==> config.mk <==
export PLATFORM = ihp-sg13g2
export DESIGN_NAME = lamp_fpu_i2f_pipe
export DESIGN_NICKNAME = d
export VERILOG_FILES = /design/src/rtl/lamp_fpu_i2f_pipe.sv
export SDC_FILE = /design/constraint.sdc
export NUM_CORES = 1
export LEC_CHECK = 0
export BUFFER_PORTS_ARGS = -buffer_cell sg13g2_buf_4
export CAP_MARGIN = 10
export CORE_ASPECT_RATIO = 0.8
export CORE_MARGIN = 22
export CORE_UTILIZATION = 55
export CTS_CLUSTER_SIZE = 4
export DETAILED_ROUTE_END_ITERATION = 7
export PLACE_DENSITY = 0.78
export REMOVE_ABC_BUFFERS = 1
export SLEW_MARGIN = 25
export SYNTH_ARGS = -nofsm -noshare
export SYNTH_HDL_FRONTEND = slang
export SYNTH_SLANG_ARGS = --single-unit
==> constraint.sdc <==
create_clock -name clk -period 2 [get_ports clk]
set_input_delay 0.2 -clock clk [delete_from_list [all_inputs] [get_ports clk]]
set_output_delay 0.2 -clock clk [all_outputs]
set_load 0.05 [all_outputs]
==> src/rtl/lamp_fpu_i2f_pipe.sv <==
// Three-stage integer-to-float converter for the lampFPU datapath.
// Produces sign, biased exponent and an unrounded {0,hidden,frac,G,R,S} fraction under valid/ready.
module lamp_fpu_i2f_pipe #(
    parameter int INT_DW = 32,
    parameter int E_DW   = 8,
    parameter int F_DW   = 7,
    parameter int E_BIAS = 127,
    parameter int TAG_DW = 4
) (
    input  logic              clk,
    input  logic              rst_n,
    input  logic              valid_i,
    output logic              ready_o,
    input  logic [INT_DW-1:0] op_i,
    input  logic              isSigned_i,
    input  logic [TAG_DW-1:0] tag_i,
    input  logic              flush_i,
    output logic              valid_o,
    input  logic              ready_i,
    output logic              s_res_o,
    output logic [E_DW-1:0]   e_res_o,
    output logic [F_DW+4:0]   f_res_o,
    output logic [TAG_DW-1:0] tag_o,
    output logic              isToRound_o,
    output logic              isInexact_o,
    output logic              isOverflow_o
);

    localparam int PW = (INT_DW > 1) ? $clog2(INT_DW) : 1;
    localparam int MW = F_DW + 3;
    localparam logic [PW-1:0]     PMAX = PW'(INT_DW - 1);
    localparam logic [INT_DW-1:0] ONE  = {{(INT_DW-1){1'b0}}, 1'b1};
    localparam logic [31:0]       EMAX = (32'd1 << E_DW) - 32'd1;

    function automatic logic [PW-1:0] msb_pos(input logic [INT_DW-1:0] v);
        logic [PW-1:0] p;
        p = '0;
        for (int i = 0; i < INT_DW; i++) begin
            if (v[i]) p = PW'(i);
            else      p = p;
        end
        return p;
    endfunction

    logic              stall_s;
    logic              sign_s;
    logic [INT_DW-1:0] mag_s;
    logic [PW-1:0]     sh_s;
    logic [INT_DW+F_DW+1:0] norm_s;
    logic [31:0]       exp_full_s;
    logic              ovf_s;

    logic              s1_vld_q, s1_vld_d, s2_vld_q, s2_vld_d, out_vld_q, out_vld_d;
    logic              s1_sign_q, s1_sign_d, s1_zero_q, s1_zero_d;
    logic [INT_DW-1:0] s1_mag_q, s1_mag_d;
    logic [PW-1:0]     s1_pos_q, s1_pos_d;
    logic [TAG_DW-1:0] s1_tag_q, s1_tag_d;
    logic              s2_sign_q, s2_sign_d, s2_zero_q, s2_zero_d, s2_stk_q, s2_stk_d;
    logic [PW-1:0]     s2_pos_q, s2_pos_d;
    logic [MW-1:0]     s2_mant_q, s2_mant_d;
    logic [TAG_DW-1:0] s2_tag_q, s2_tag_d;
    logic              s_res_q, s_res_d, to_round_q, to_round_d;
    logic              inexact_q, inexact_d, ovf_q, ovf_d;
    logic [E_DW-1:0]   e_res_q, e_res_d;
    logic [F_DW+4:0]   f_res_q, f_res_d;
    logic [TAG_DW-1:0] tag_q, tag_d;

    assign stall_s = out_vld_q & ~ready_i;
    assign ready_o = ~stall_s;

    // Stage valids: flush wins over stall, stall freezes the whole pipe.
    always_comb begin
        s1_vld_d  = s1_vld_q;
        s2_vld_d  = s2_vld_q;
        out_vld_d = out_vld_q;
        if (flush_i) begin
            s1_vld_d  = 1'b0;
            s2_vld_d  = 1'b0;
            out_vld_d = 1'b0;
        end else if (!stall_s) begin
            s1_vld_d  = valid_i;
            s2_vld_d  = s1_vld_q;
            out_vld_d = s2_vld_q;
        end else begin
            out_vld_d = out_vld_q;
        end
    end

    // Stage 1: sign, magnitude and leading-one position.
    always_comb begin
        sign_s = isSigned_i & op_i[INT_DW-1];
        if (sign_s) mag_s = ~op_i + ONE;
        else        mag_s = op_i;
        s1_sign_d = s1_sign_q;
        s1_mag_d  = s1_mag_q;
        s1_pos_d  = s1_pos_q;
        s1_zero_d = s1_zero_q;
        s1_tag_d  = s1_tag_q;
        if (!stall_s) begin
            s1_sign_d = sign_s;
            s1_mag_d  = mag_s;
            s1_pos_d  = msb_pos(mag_s);
            s1_zero_d = ~|mag_s;
            s1_tag_d  = tag_i;
        end else begin
            s1_tag_d  = s1_tag_q;
        end
    end

    // Stage 2: shift leading one to the top; everything below R collapses into sticky.
    always_comb begin
        sh_s      = PMAX - s1_pos_q;
        norm_s    = {s1_mag_q, {(F_DW+2){1'b0}}} << sh_s;
        s2_sign_d = s2_sign_q;
        s2_zero_d = s2_zero_q;
        s2_pos_d  = s2_pos_q;
        s2_mant_d = s2_mant_q;
        s2_stk_d  = s2_stk_q;
        s2_tag_d  = s2_tag_q;
        if (!stall_s) begin
            s2_sign_d = s1_sign_q;
            s2_zero_d = s1_zero_q;
            s2_pos_d  = s1_pos_q;
            s2_mant_d = norm_s[INT_DW+F_DW+1 -: MW];
            s2_stk_d  = |norm_s[INT_DW-2:0];
            s2_tag_d  = s1_tag_q;
        end else begin
            s2_tag_d  = s2_tag_q;
        end
    end

    // Stage 3: bias the exponent and classify zero / overflow / normal.
    always_comb begin
        exp_full_s = {{(32-PW){1'b0}}, s2_pos_q} + 32'(E_BIAS);
        ovf_s      = (exp_full_s >= EMAX);
        s_res_d    = s_res_q;
        e_res_d    = e_res_q;
        f_res_d    = f_res_q;
        tag_d      = tag_q;
        to_round_d = to_round_q;
        inexact_d  = inexact_q;
        ovf_d      = ovf_q;
        if (!stall_s) begin
            tag_d = s2_tag_q;
            if (s2_zero_q) begin
                s_res_d    = 1'b0;
                e_res_d    = '0;
                f_res_d    = '0;
                to_round_d = 1'b0;
                inexact_d  = 1'b0;
                ovf_d      = 1'b0;
            end else if (ovf_s) begin
                s_res_d    = s2_sign_q;
                e_res_d    = '1;
                f_res_d    = '0;
                to_round_d = 1'b0;
                inexact_d  = 1'b0;
                ovf_d      = 1'b1;
            end else begin
                s_res_d    = s2_sign_q;
                e_res_d    = exp_full_s[E_DW-1:0];
                f_res_d    = {1'b0, s2_mant_q, s2_stk_q};
                to_round_d = 1'b1;
                inexact_d  = |{s2_mant_q[1:0], s2_stk_q};
                ovf_d      = 1'b0;
            end
        end else begin
            tag_d = tag_q;
        end
    end

    // Valid and output registers, cleared asynchronously.
    always_ff @(posedge clk or negedge rst_n) begin
        if (!rst_n) begin
            s1_vld_q   <= 1'b0;
            s2_vld_q   <= 1'b0;
            out_vld_q  <= 1'b0;
            s_res_q    <= 1'b0;
            e_res_q    <= '0;
            f_res_q    <= '0;
            tag_q      <= '0;
            to_round_q <= 1'b0;
            inexact_q  <= 1'b0;
            ovf_q      <= 1'b0;
        end else begin
            s1_vld_q   <= s1_vld_d;
            s2_vld_q   <= s2_vld_d;
            out_vld_q  <= out_vld_d;
            s_res_q    <= s_res_d;
            e_res_q    <= e_res_d;
            f_res_q    <= f_res_d;
            tag_q      <= tag_d;
            to_round_q <= to_round_d;
            inexact_q  <= inexact_d;
            ovf_q      <= ovf_d;
        end
    end

    // Internal stage data; qualified by the valids so no reset is needed.
    always_ff @(posedge clk) begin
        s1_sign_q <= s1_sign_d;
        s1_mag_q  <= s1_mag_d;
        s1_pos_q  <= s1_pos_d;
        s1_zero_q <= s1_zero_d;
        s1_tag_q  <= s1_tag_d;
        s2_sign_q <= s2_sign_d;
        s2_zero_q <= s2_zero_d;
        s2_pos_q  <= s2_pos_d;
        s2_mant_q <= s2_mant_d;
        s2_stk_q  <= s2_stk_d;
        s2_tag_q  <= s2_tag_d;
    end

    assign valid_o      = out_vld_q;
    assign s_res_o      = s_res_q;
    assign e_res_o      = e_res_q;
    assign f_res_o      = f_res_q;
    assign tag_o        = tag_q;
    assign isToRound_o  = to_round_q;
    assign isInexact_o  = inexact_q;
    assign isOverflow_o = ovf_q;

endmodule

==> impl_metrics.ini, run 1 <==
[timing]
drv_fanout = 1
layout_setup_ws_ns = 0.238
clock.fmax_mhz = 568
post-route-period-util = 0.881
clock_skew_ns = 0.00712
slew_headroom = 0.837
finalHoldViolations = 0
worst_slew_pin_slew_ns = 0.409
rsz0062_at_grt = false
period_needed_ns = 1.76
setup_viol = 0
slew_viol_final = 0

[global_routing]
grt_pass1_vias = 6310
gr-total-overflow = 0
grt_util_all_layers = 0.0852
grt_max_degree = 17
grt_pass1_wl_mm = 38.6
antenna_found_initial = 0

[worst_setup_path]
path_cells = buf_1 > mux2_1 > mux2_1 > mux2_1 > mux2_1 > nor2b_1 > nand4_1 > a221oi_1 > a21oi_1
critPathBufInv = 1
crit_type = flop to flop
crit_family = multiplexers
max_stage_delay_ns = 0.25
cp-start-kind = flop
crit_slowest_cell = dfrbpq_1
cp-end-kind = flop
worstPathMaxFanout = 8
crit_path_frequent_cell = mux2_1
cp.arrival_ns = 1.93
crit_required_ns = 2.17

[floorplan]
tapCellCount = 0
die_w_microns = 213
die-area_sq_um = 38300
initial_core_util = 0.565
pin_count = 72
rows = 35
core_area_sq_um = 22400
dieHeight_microns = 180

[route]
wl_per_cell_microns = 23.8
dr.first_iter.drc_count = 315
wl_metal2_mm = 12.3
routed-wl-metal3_mm = 11.2
drc = 0
maxUsedRoutingLayer = Metal4
via_per_inst = 6.09
drt_wl_total_mm = 23.9
vias = 6107
drt_pre_antenna_iters = 4
ant_nets = 0
metal4_length_microns = 428

[status]
status = finished with violations
failed_checks = fanout limit

[pwr]
power_density_nw_per_um2 = 392
leakagePower_nw = 564
vdd_drop_max_mv = 4.51

[final_layout]
nNetsFinal = 1044
fillCellCount = 1117
area_delta_synth_final_pct = 17.4
design_area_sq_um = 14800
antenna_cells = 0
drive_above_1_share = 0.0927

[cts]
cts_tree = built
numClockSinks = 93
cts_setup_buffers = 0
cts-root-buf = buf_8
clk_latency_ns = 0.30
clock_path_buffers = 2
clkTransAtPathRegs_ns = 0.03
cts_max_level = 4
cts_resized = 0
cts_buffers = 17
postCtsHoldBufs = 0

[logic_synthesis]
ys_seq_area_frac = 0.361
synth_cell_types = 35
avgSynthCellArea_sq_um = 15.0
ys_ff_latch = 93
synth_warnings = 1
netlist_area_sq_um = 12600
synthCells = 842

[placement]
portBuffers = 69
place_ws_ns = 0.155
dpl_cell_area_sq_um = 14100
finalWeightedCongestion = 0.508
dp_hpwl_mm = 19.2

[run]
drv_cap = 0

[hold_path]
hp-class = input port to flop
==> synth_stat cells <==
master / instances / area [sq um]
nand2b_1: 21 / 191
tiehi: 1 / 7.26
or3_1: 4 / 50.8
buf_1: 67 / 486
buf_2: 14 / 127
and3_2: 1 / 12.7
or2_1: 8 / 72.6
a22oi_1: 16 / 174
nand2_1: 81 / 588
inv_1: 22 / 120
nor2_1: 63 / 457
nor4_2: 3 / 65.3
and4_1: 1 / 14.5
nand4_1: 10 / 109
mux4_1: 10 / 381
nand3_1: 22 / 200
dfrbpq_1: 93 / 4560
o21ai_1: 99 / 898
or4_1: 6 / 87.1
nor3_1: 25 / 227
mux2_1: 97 / 1760
xor2_1: 10 / 145
xnor2_1: 25 / 363
buf_4: 3 / 43.5
and2_1: 18 / 163
nor3_2: 1 / 16.3
a21oi_1: 52 / 472
tielo: 1 / 7.26
nor4_1: 7 / 76.2
buf_8: 3 / 70.8
a21o_1: 14 / 178
nor2b_1: 18 / 163
a221oi_1: 14 / 203
and3_1: 8 / 102
nand3b_1: 4 / 50.8
==> final timing paths <==
kind	startpoint	slack [ns]	end	cells after the start
setup / recovery	s1_pos_q[1]	0.24	s2_stk_q	9
hold / removal	flush_i	0.03	s1_vld_q	2
setup reg to reg	s1_pos_q[1]	0.24	s2_stk_q	9
hold reg to reg	f_res_o[6]	0.28	f_res_o[6]	2
max in group asynchronous	rst_n	1.41	s2_vld_q	3
min in group asynchronous	rst_n	0.11	isInexact_o	1
==> worst reg2reg max path, delay by kind of cell, from the launching register on <==
kind / cells / stage delay (ns)
buf+inv: 1 / 0.21
compound gates: 2 / 0.27
mux: 4 / 0.72
simple gates: 2 / 0.19
flops: 1 / 0.25
==> sequential cells by signal, summed over array words and instances, names as in the netlist, 4 cells and up <==
signal and flops:
s2_pos_q 5, tag_o 4, e_res_o 7, s2_mant_q 10
s1_mag_q 32, s1_pos_q 5, f_res_o 11, s2_tag_q 4
s1_tag_q 4
==> layout make-up <==
| class | count | area (sq um) | share of cell area |
|---|---|---|---|
| Timing Repair Buffer | 163 | 1690 | 0.114 |
| Multi-Input combinational cell | 638 | 7220 | 0.487 |
| Clock inverter | 3 | 16.3 | 0.00110 |
| Inverter | 22 | 120 | 0.00807 |
| Tie cell | 67 | 486 | 0.0328 |
| Sequential cell | 93 | 4560 | 0.307 |
| Clock buffer | 17 | 749 | 0.0505 |
==> routing by layer <==
metal / up-vias / track usage
Metal1: 3285 / -
Metal2: 2740 / 0.207
Metal3: 82 / 0.142
Metal4: 0 / 0
Metal5: - / 0
==> cells by family (layout without fill, tap and decap cells) <==
| group | after synthesis | count (layout) | share of synthesized area |
|---|---|---|---|
| simple gates | 301 | 301 | 0.209 |
| xor+xnor | 35 | 35 | 0.0402 |
| compound gates | 195 | 195 | 0.152 |
| flops | 93 | 93 | 0.361 |
| buf+inv | 109 | 205 | 0.0671 |
| other cells | 2 | 67 | 0.00115 |
| mux | 107 | 107 | 0.169 |
==> where the power goes <==
| part | switching, mW | total [mW] | internal [mW] |
|---|---|---|---|
| clock | 0.554 | 1.76 | 1.20 |
| sequential | 0.110 | 2.85 | 2.74 |
| combinational | 0.633 | 1.21 | 0.572 |
==> layout by cell type, fill, tap and decap left out, drive strengths merged, types with 26 or more instances in the layout <==
| cell type | n |
|---|---|
| tiehi | 65 |
| mux2 | 97 |
| nor3 | 26 |
| nor2 | 63 |
| a21oi | 52 |
| o21ai | 99 |
| dfrbpq | 93 |
| buf | 180 |
| nand2 | 81 |
==> stage by stage <==
step | util | hold slack, ns | TNS (ns) | total power [mW] | cells
2_1_floorplan | - | 0.253 | -185.22 | 3.69 | 820
3_5_place_dp | 0.629 | 0.277 | 0 | 4.07 | 983
4_1_cts | 0.664 | 0.0211 | 0 | 5.84 | 1003
5_1_grt | 0.664 | 0.00323 | 0 | 6.04 | 1003
6_report | 0.664 | 0.0325 | 0 | 5.81 | 1003
3_3_place_gp | 0.629 | 0.273 | 0 | 4.04 | 983
Note: power is estimated with default switching activity, not from simulation.
==> inputs of run 2 (changes only) <==
--- a/config.mk
+++ b/config.mk
@@ -9,10 +9,11 @@
 export CAP_MARGIN = 10
 export CORE_ASPECT_RATIO = 0.8
 export CORE_MARGIN = 22
-export CORE_UTILIZATION = 55
+export CORE_UTILIZATION = 61
 export CTS_CLUSTER_SIZE = 4
 export DETAILED_ROUTE_END_ITERATION = 7
-export PLACE_DENSITY = 0.78
+export GPL_TIMING_DRIVEN = 0
+export PLACE_DENSITY = 0.85
 export REMOVE_ABC_BUFFERS = 1
 export SLEW_MARGIN = 25
 export SYNTH_ARGS = -nofsm -noshare
==> run 2 against run 1 <==
  * The run still ends with fanout limit unresolved
  * Register-to-register slack got worse by 0.14 ns
  * Die area fell by 7.7%
  * Sequential power is essentially flat
  * Routed wire length increased by 11%
  * Via count is 7.2% higher
  * Sequential share of layout area down 0.18 points
  * Largest power group unchanged
  * Highest routed layer unchanged
==> impl_metrics.ini, run 2 (same netlist as run 1, synthesis figures left out) <==
[cts]
cts_tree = built
numClockSinks = 93
clkTransAtPathRegs_ns = 0.03
clk_latency_ns = 0.30
cts_buffers = 17
cts_max_level = 4
cts-root-buf = buf_8
postCtsHoldBufs = 0
clock_path_buffers = 2

[timing]
rsz0062_at_grt = true
drv_fanout = 1
period_needed_ns = 1.92
finalHoldViolations = 0
fin_hold_ws_ns = 0.0349
slew_viol_final = 0
clock_skew_ns = 0.00448
clock.fmax_mhz = 521
slew_headroom = 0.871
worst_slew_pin_slew_ns = 0.324
layout_setup_ws_ns = 0.0797
post-route-period-util = 0.960
setup_viol = 0

[status]
failed_checks = fanout limit
status = finished with violations

[pwr]
vdd_drop_max_mv = 12.0
power_frac_comb = 0.213
p_int_mw = 4.52
power_density_nw_per_um2 = 391
pwr-share-clk = 0.298
p_sw_frac = 0.226
power.switching_mw = 1.32
leakagePower_nw = 427
seqPwrFrac = 0.489

[final_layout]
final_common_cell = o21ai_1
top_register = s1_mag_q
nNetsFinal = 1046
area_delta_synth_final_pct = 18.1
antenna_cells = 0
fillCellCount = 876
fin_cells = 1005
layout.cells.most_common_list = o21ai_1 (99), mux2_1 (97), dfrbpq_1 (92)
largest_reg_flops = 32
drive_above_1_share = 0.112

[global_routing]
grt_pass1_vias = 6515
antenna_found_initial = 0
gr-total-overflow = 0
grt_pass1_wl_mm = 42.1
grt_max_degree = 17
grt_util_all_layers = 0.101

[placement]
placedCellCount = 986
portBuffers = 69
place_ws_ns = -0.405
finalWeightedCongestion = 0.506
dp_hpwl_mm = 19.9

[worst_setup_path]
crit_required_ns = 2.11
cp-start-kind = input port
crit_type = input port to flop
worstPathMaxFanout = 8
path_cells = buf_4 > nor4_2 > buf_2 > and3_2 > buf_2 > nand3_1 > buf_4 > nor2_1 > mux2_1 > a22oi_1 > nor3_1 > a221oi_1
cp.arrival_ns = 2.03
max_stage_delay_ns = 0.25
crit_slowest_cell = a221oi_1
cp-end-kind = flop

[floorplan]
tapCellCount = 0
initial_core_util = 0.630
die_w_microns = 205
rows = 33
die-area_sq_um = 35400
dieHeight_microns = 173
pin_count = 72
core_area_sq_um = 20100

[run]
drv_cap = 0

[route]
drc = 0
drt_pre_antenna_iters = 4
vias = 6546
dr.first_iter.drc_count = 388
drt_wl_total_mm = 26.6
via_per_inst = 6.51
ant_nets = 0
wl_per_cell_microns = 26.4

[hold_path]
hp-class = input port to flop
[run 2: cell types whose count changed in the layout (fill, tap and decap cells not counted), sizes merged]
cell | previous run | this run
buf | 180 | 182
[run 2: final timing paths]
kind,startpoint,end,slack [ns],cells after the start
setup reg to reg,s1_pos_q[0],s2_stk_q,0.10,11
max in group asynchronous,rst_n,s1_vld_q,1.35,4
min in group asynchronous,rst_n,tag_o[0],0.21,2
hold / removal,flush_i,s2_vld_q,0.03,2
hold reg to reg,f_res_o[6],f_res_o[6],0.28,2
setup / recovery,op_i[3],s1_pos_q[0],0.08,12
[run 2: through the flow]
stage	utilization	area, sq um	TNS [ns]	power [mW]
global route	0.744	14900	-0.0292	6.04
finish	0.744	14900	0	5.84
CTS	0.743	14900	0	5.84
detailed placement	0.702	14100	-1.28	4.07
floorplan	-	12400	-185.22	3.69
global placement	0.667	13400	-288.76	4.03
[run 2: metal layers]
layer / track usage / up-vias / wire length (microns) / share of wire
Metal1: - / 3294 / - / -
Metal4: 0.00542 / 0 / 1570 / 0.059
Metal2: 0.261 / 2996 / 13600 / 0.51
Metal3: 0.153 / 256 / 11400 / 0.43
Metal5: 0 / - / 0 / 0
[run 2: timing repair]
| item | in CTS | in global routing |
|---|---|---|
| resized for setup | 16 | 9 |
| pin swaps | 2 | 3 |
| setup buffers | 2 | 1 |
| setup endpoints to repair | 4 | 2 |
[run 2: cell type report]
type	count	area [sq um]	share of cell area
clock buffer	17	749	0.0502
clock inverter	3	16.3	0.00109
inverter	22	127	0.00851
multi-input combinational	638	7240	0.485
sequential	93	4560	0.305
tie	67	486	0.0326
timing repair buffer	165	1750	0.117
[run 2: worst max-delay path: cells and delay by family]
kind                   cells  cell delay (ns)
AO/OA/AOI/OAI              2             0.40
buffers and inverters      4             0.54
multiplexers               1             0.18
AND/OR/NAND/NOR            5             0.71
[run 2: power by group through the flow]
stage | Sequential, mW | Clock [mW] | Combinational (mW)
detailed placement | 2.86 | 0 | 1.21
global route | 2.87 | 1.83 | 1.33
CTS | 2.85 | 1.76 | 1.23
floorplan | 3.00 | 0 | 0.689
global placement | 2.89 | 0 | 1.13
finish | 2.85 | 1.74 | 1.24
==> inputs of run 3 (changes only) <==
--- a/config.mk
+++ b/config.mk
@@ -13,7 +13,7 @@
 export CTS_CLUSTER_SIZE = 4
 export DETAILED_ROUTE_END_ITERATION = 7
 export GPL_TIMING_DRIVEN = 0
-export PLACE_DENSITY = 0.85
+export PLACE_DENSITY = 0.83
 export REMOVE_ABC_BUFFERS = 1
 export SLEW_MARGIN = 25
 export SYNTH_ARGS = -nofsm -noshare
==> run 3 against run 2 <==
  * The run still ends with fanout limit unresolved
  * Die area stayed put
  * Largest power group unchanged
  * Critical path depth shrank 1
  * Largest cell class unchanged
  * Setup slack lost 0.010 ns
  * Sequential power barely moved
  * Combinational power about the same
  * Cell count increased by 0.90%
==> impl_metrics.ini, run 3 (same netlist as run 1, synthesis figures left out) <==
[status]
status = finished with violations
failed_checks = fanout limit

[cts]
numClockSinks = 93
cts_max_level = 4
cts-root-buf = buf_8
clkTransAtPathRegs_ns = 0.03
clk_latency_ns = 0.30
cts_buffers = 17
clock_path_buffers = 2
cts_tree = built

[floorplan]
die-area_sq_um = 35400
die_w_microns = 205
tapCellCount = 0
rows = 33
dieHeight_microns = 173
initial_core_util = 0.630
core_area_sq_um = 20100
pin_count = 72

[final_layout]
final_common_cell = o21ai_1
area_delta_synth_final_pct = 18.8
fillCellCount = 871
nNetsFinal = 1055
drive_above_1_share = 0.108
design_area_sq_um = 15000
antenna_cells = 0
top_register = s1_mag_q
layout.cells.most_common_list = o21ai_1 (99), mux2_1 (97), dfrbpq_1 (93)
largest_reg_flops = 32

[worst_setup_path]
critPathLaunch = s1_pos_q[1]
crit_required_ns = 2.18
crit_type = flop to flop
cp-end-kind = flop
r2r-start = s1_pos_q[1]
worstPathMaxFanout = 8
regToRegSetupSlack_ns = 0.07
cp-start-kind = flop
timing.rr.end = s2_stk_q
reg2regPathDepth = 11
crit_path_end = s2_stk_q
cp.arrival_ns = 2.11

[pwr]
power_density_nw_per_um2 = 391
vdd_drop_max_mv = 9.31
finalPower_mw = 5.86
leakagePower_nw = 422

[timing]
slew_headroom = 0.862
finalHoldViolations = 0
worst_slew_pin_slew_ns = 0.346
period_needed_ns = 1.93
clock.fmax_mhz = 518
post-route-period-util = 0.965
rsz0062_at_grt = false
clock_skew_ns = 0.0221
setup_viol = 0
drv_fanout = 1
slew_viol_final = 0

[placement]
finalWeightedCongestion = 0.500
dpl_cell_area_sq_um = 14100
portBuffers = 69
dp_hpwl_mm = 20.9

[global_routing]
grtUsagemetal2 = 0.266
grt_max_degree = 17
busiest_layer = Metal2
metal4_usage = 0.00529
grt_util_all_layers = 0.101
grt_pass1_vias = 6656
antenna_found_initial = 0
gr-total-overflow = 0
grt_util_metal3 = 0.149
grt_pass1_wl_mm = 42.5

[route]
vias = 6649
drt_pre_antenna_iters = 5
dr.first_iter.drc_count = 379
drt_wl_total_mm = 26.9
via_per_inst = 6.56
wl_per_cell_microns = 26.5
ant_nets = 0
drc = 0

[run]
drv_cap = 0

[hold_path]
hp-class = input port to flop
## run 3: cell count changes in the layout (fill, tap and decap cells not counted), sizes merged
cell	change
buf	+8
dlygate4sd3	+1
## run 3: critical path: stages, from the launching register on
cell,delay [ns]
dfrbpq_1,0.18
buf_1,0.15
buf_4,0.16
buf_4,0.13
mux2_1,0.20
mux2_1,0.17
mux2_1,0.19
mux2_1,0.15
nor2b_1,0.07
nand4_1,0.13
a221oi_1,0.16
a21oi_1,0.10
## run 3: area by class of cell
class,count,area (sq um),share of cell area
Sequential cell,93,4560,0.303
Clock inverter,3,16.3,0.00109
Clock buffer,17,749,0.0499
Inverter,22,122,0.00810
Timing Repair Buffer,174,1830,0.122
Multi-Input combinational cell,638,7250,0.483
Tie cell,67,486,0.0324
## run 3: worst min-delay path by stage
stage | from | end | cells past startpoint
CTS | flush_i | s1_vld_q | 2
finish | valid_i | s1_vld_q | 3
floorplan | flush_i | s1_vld_q | 1
detailed placement | s1_sign_q | s1_sign_q | 2
global placement | s2_vld_q | valid_o | 2
global route | valid_i | s1_vld_q | 3
## run 3: timing repair
item                                    CTS  global route
endpoints found under the hold margin     0             3
endpoints found under the setup margin    2             3
resized for setup                         6            16
hold buffers                              0             1
pin swaps                                 3             4
setup buffers                             2             5
## run 3: metrics by stage
step | TNS (ns) | instances | hold slack, ns | worst slack, ns | util
after floorplan | -185.22 | 820 | 0.253 | -3.45 | -
after global placement | -282.02 | 889 | 0.272 | -4.96 | 0.667
after detailed placement | -1.26 | 986 | 0.280 | -0.466 | 0.702
after CTS | 0 | 1008 | 0.0184 | 0.0113 | 0.742
after global routing | 0 | 1014 | 0.0353 | 0.00504 | 0.748
final | 0 | 1014 | 0.0663 | 0.0692 | 0.748
## run 3: power breakdown
group          internal, mW  switching [mW]  total [mW]
combinational         0.583           0.678        1.26
clock                  1.20           0.553        1.75
sequential             2.74           0.106        2.85
## run 3: metal layers
layer   routed length, microns  share of wire
Metal5                       0              0
Metal4                    1390          0.052
Metal3                   11300           0.42
Metal2                   14200           0.53
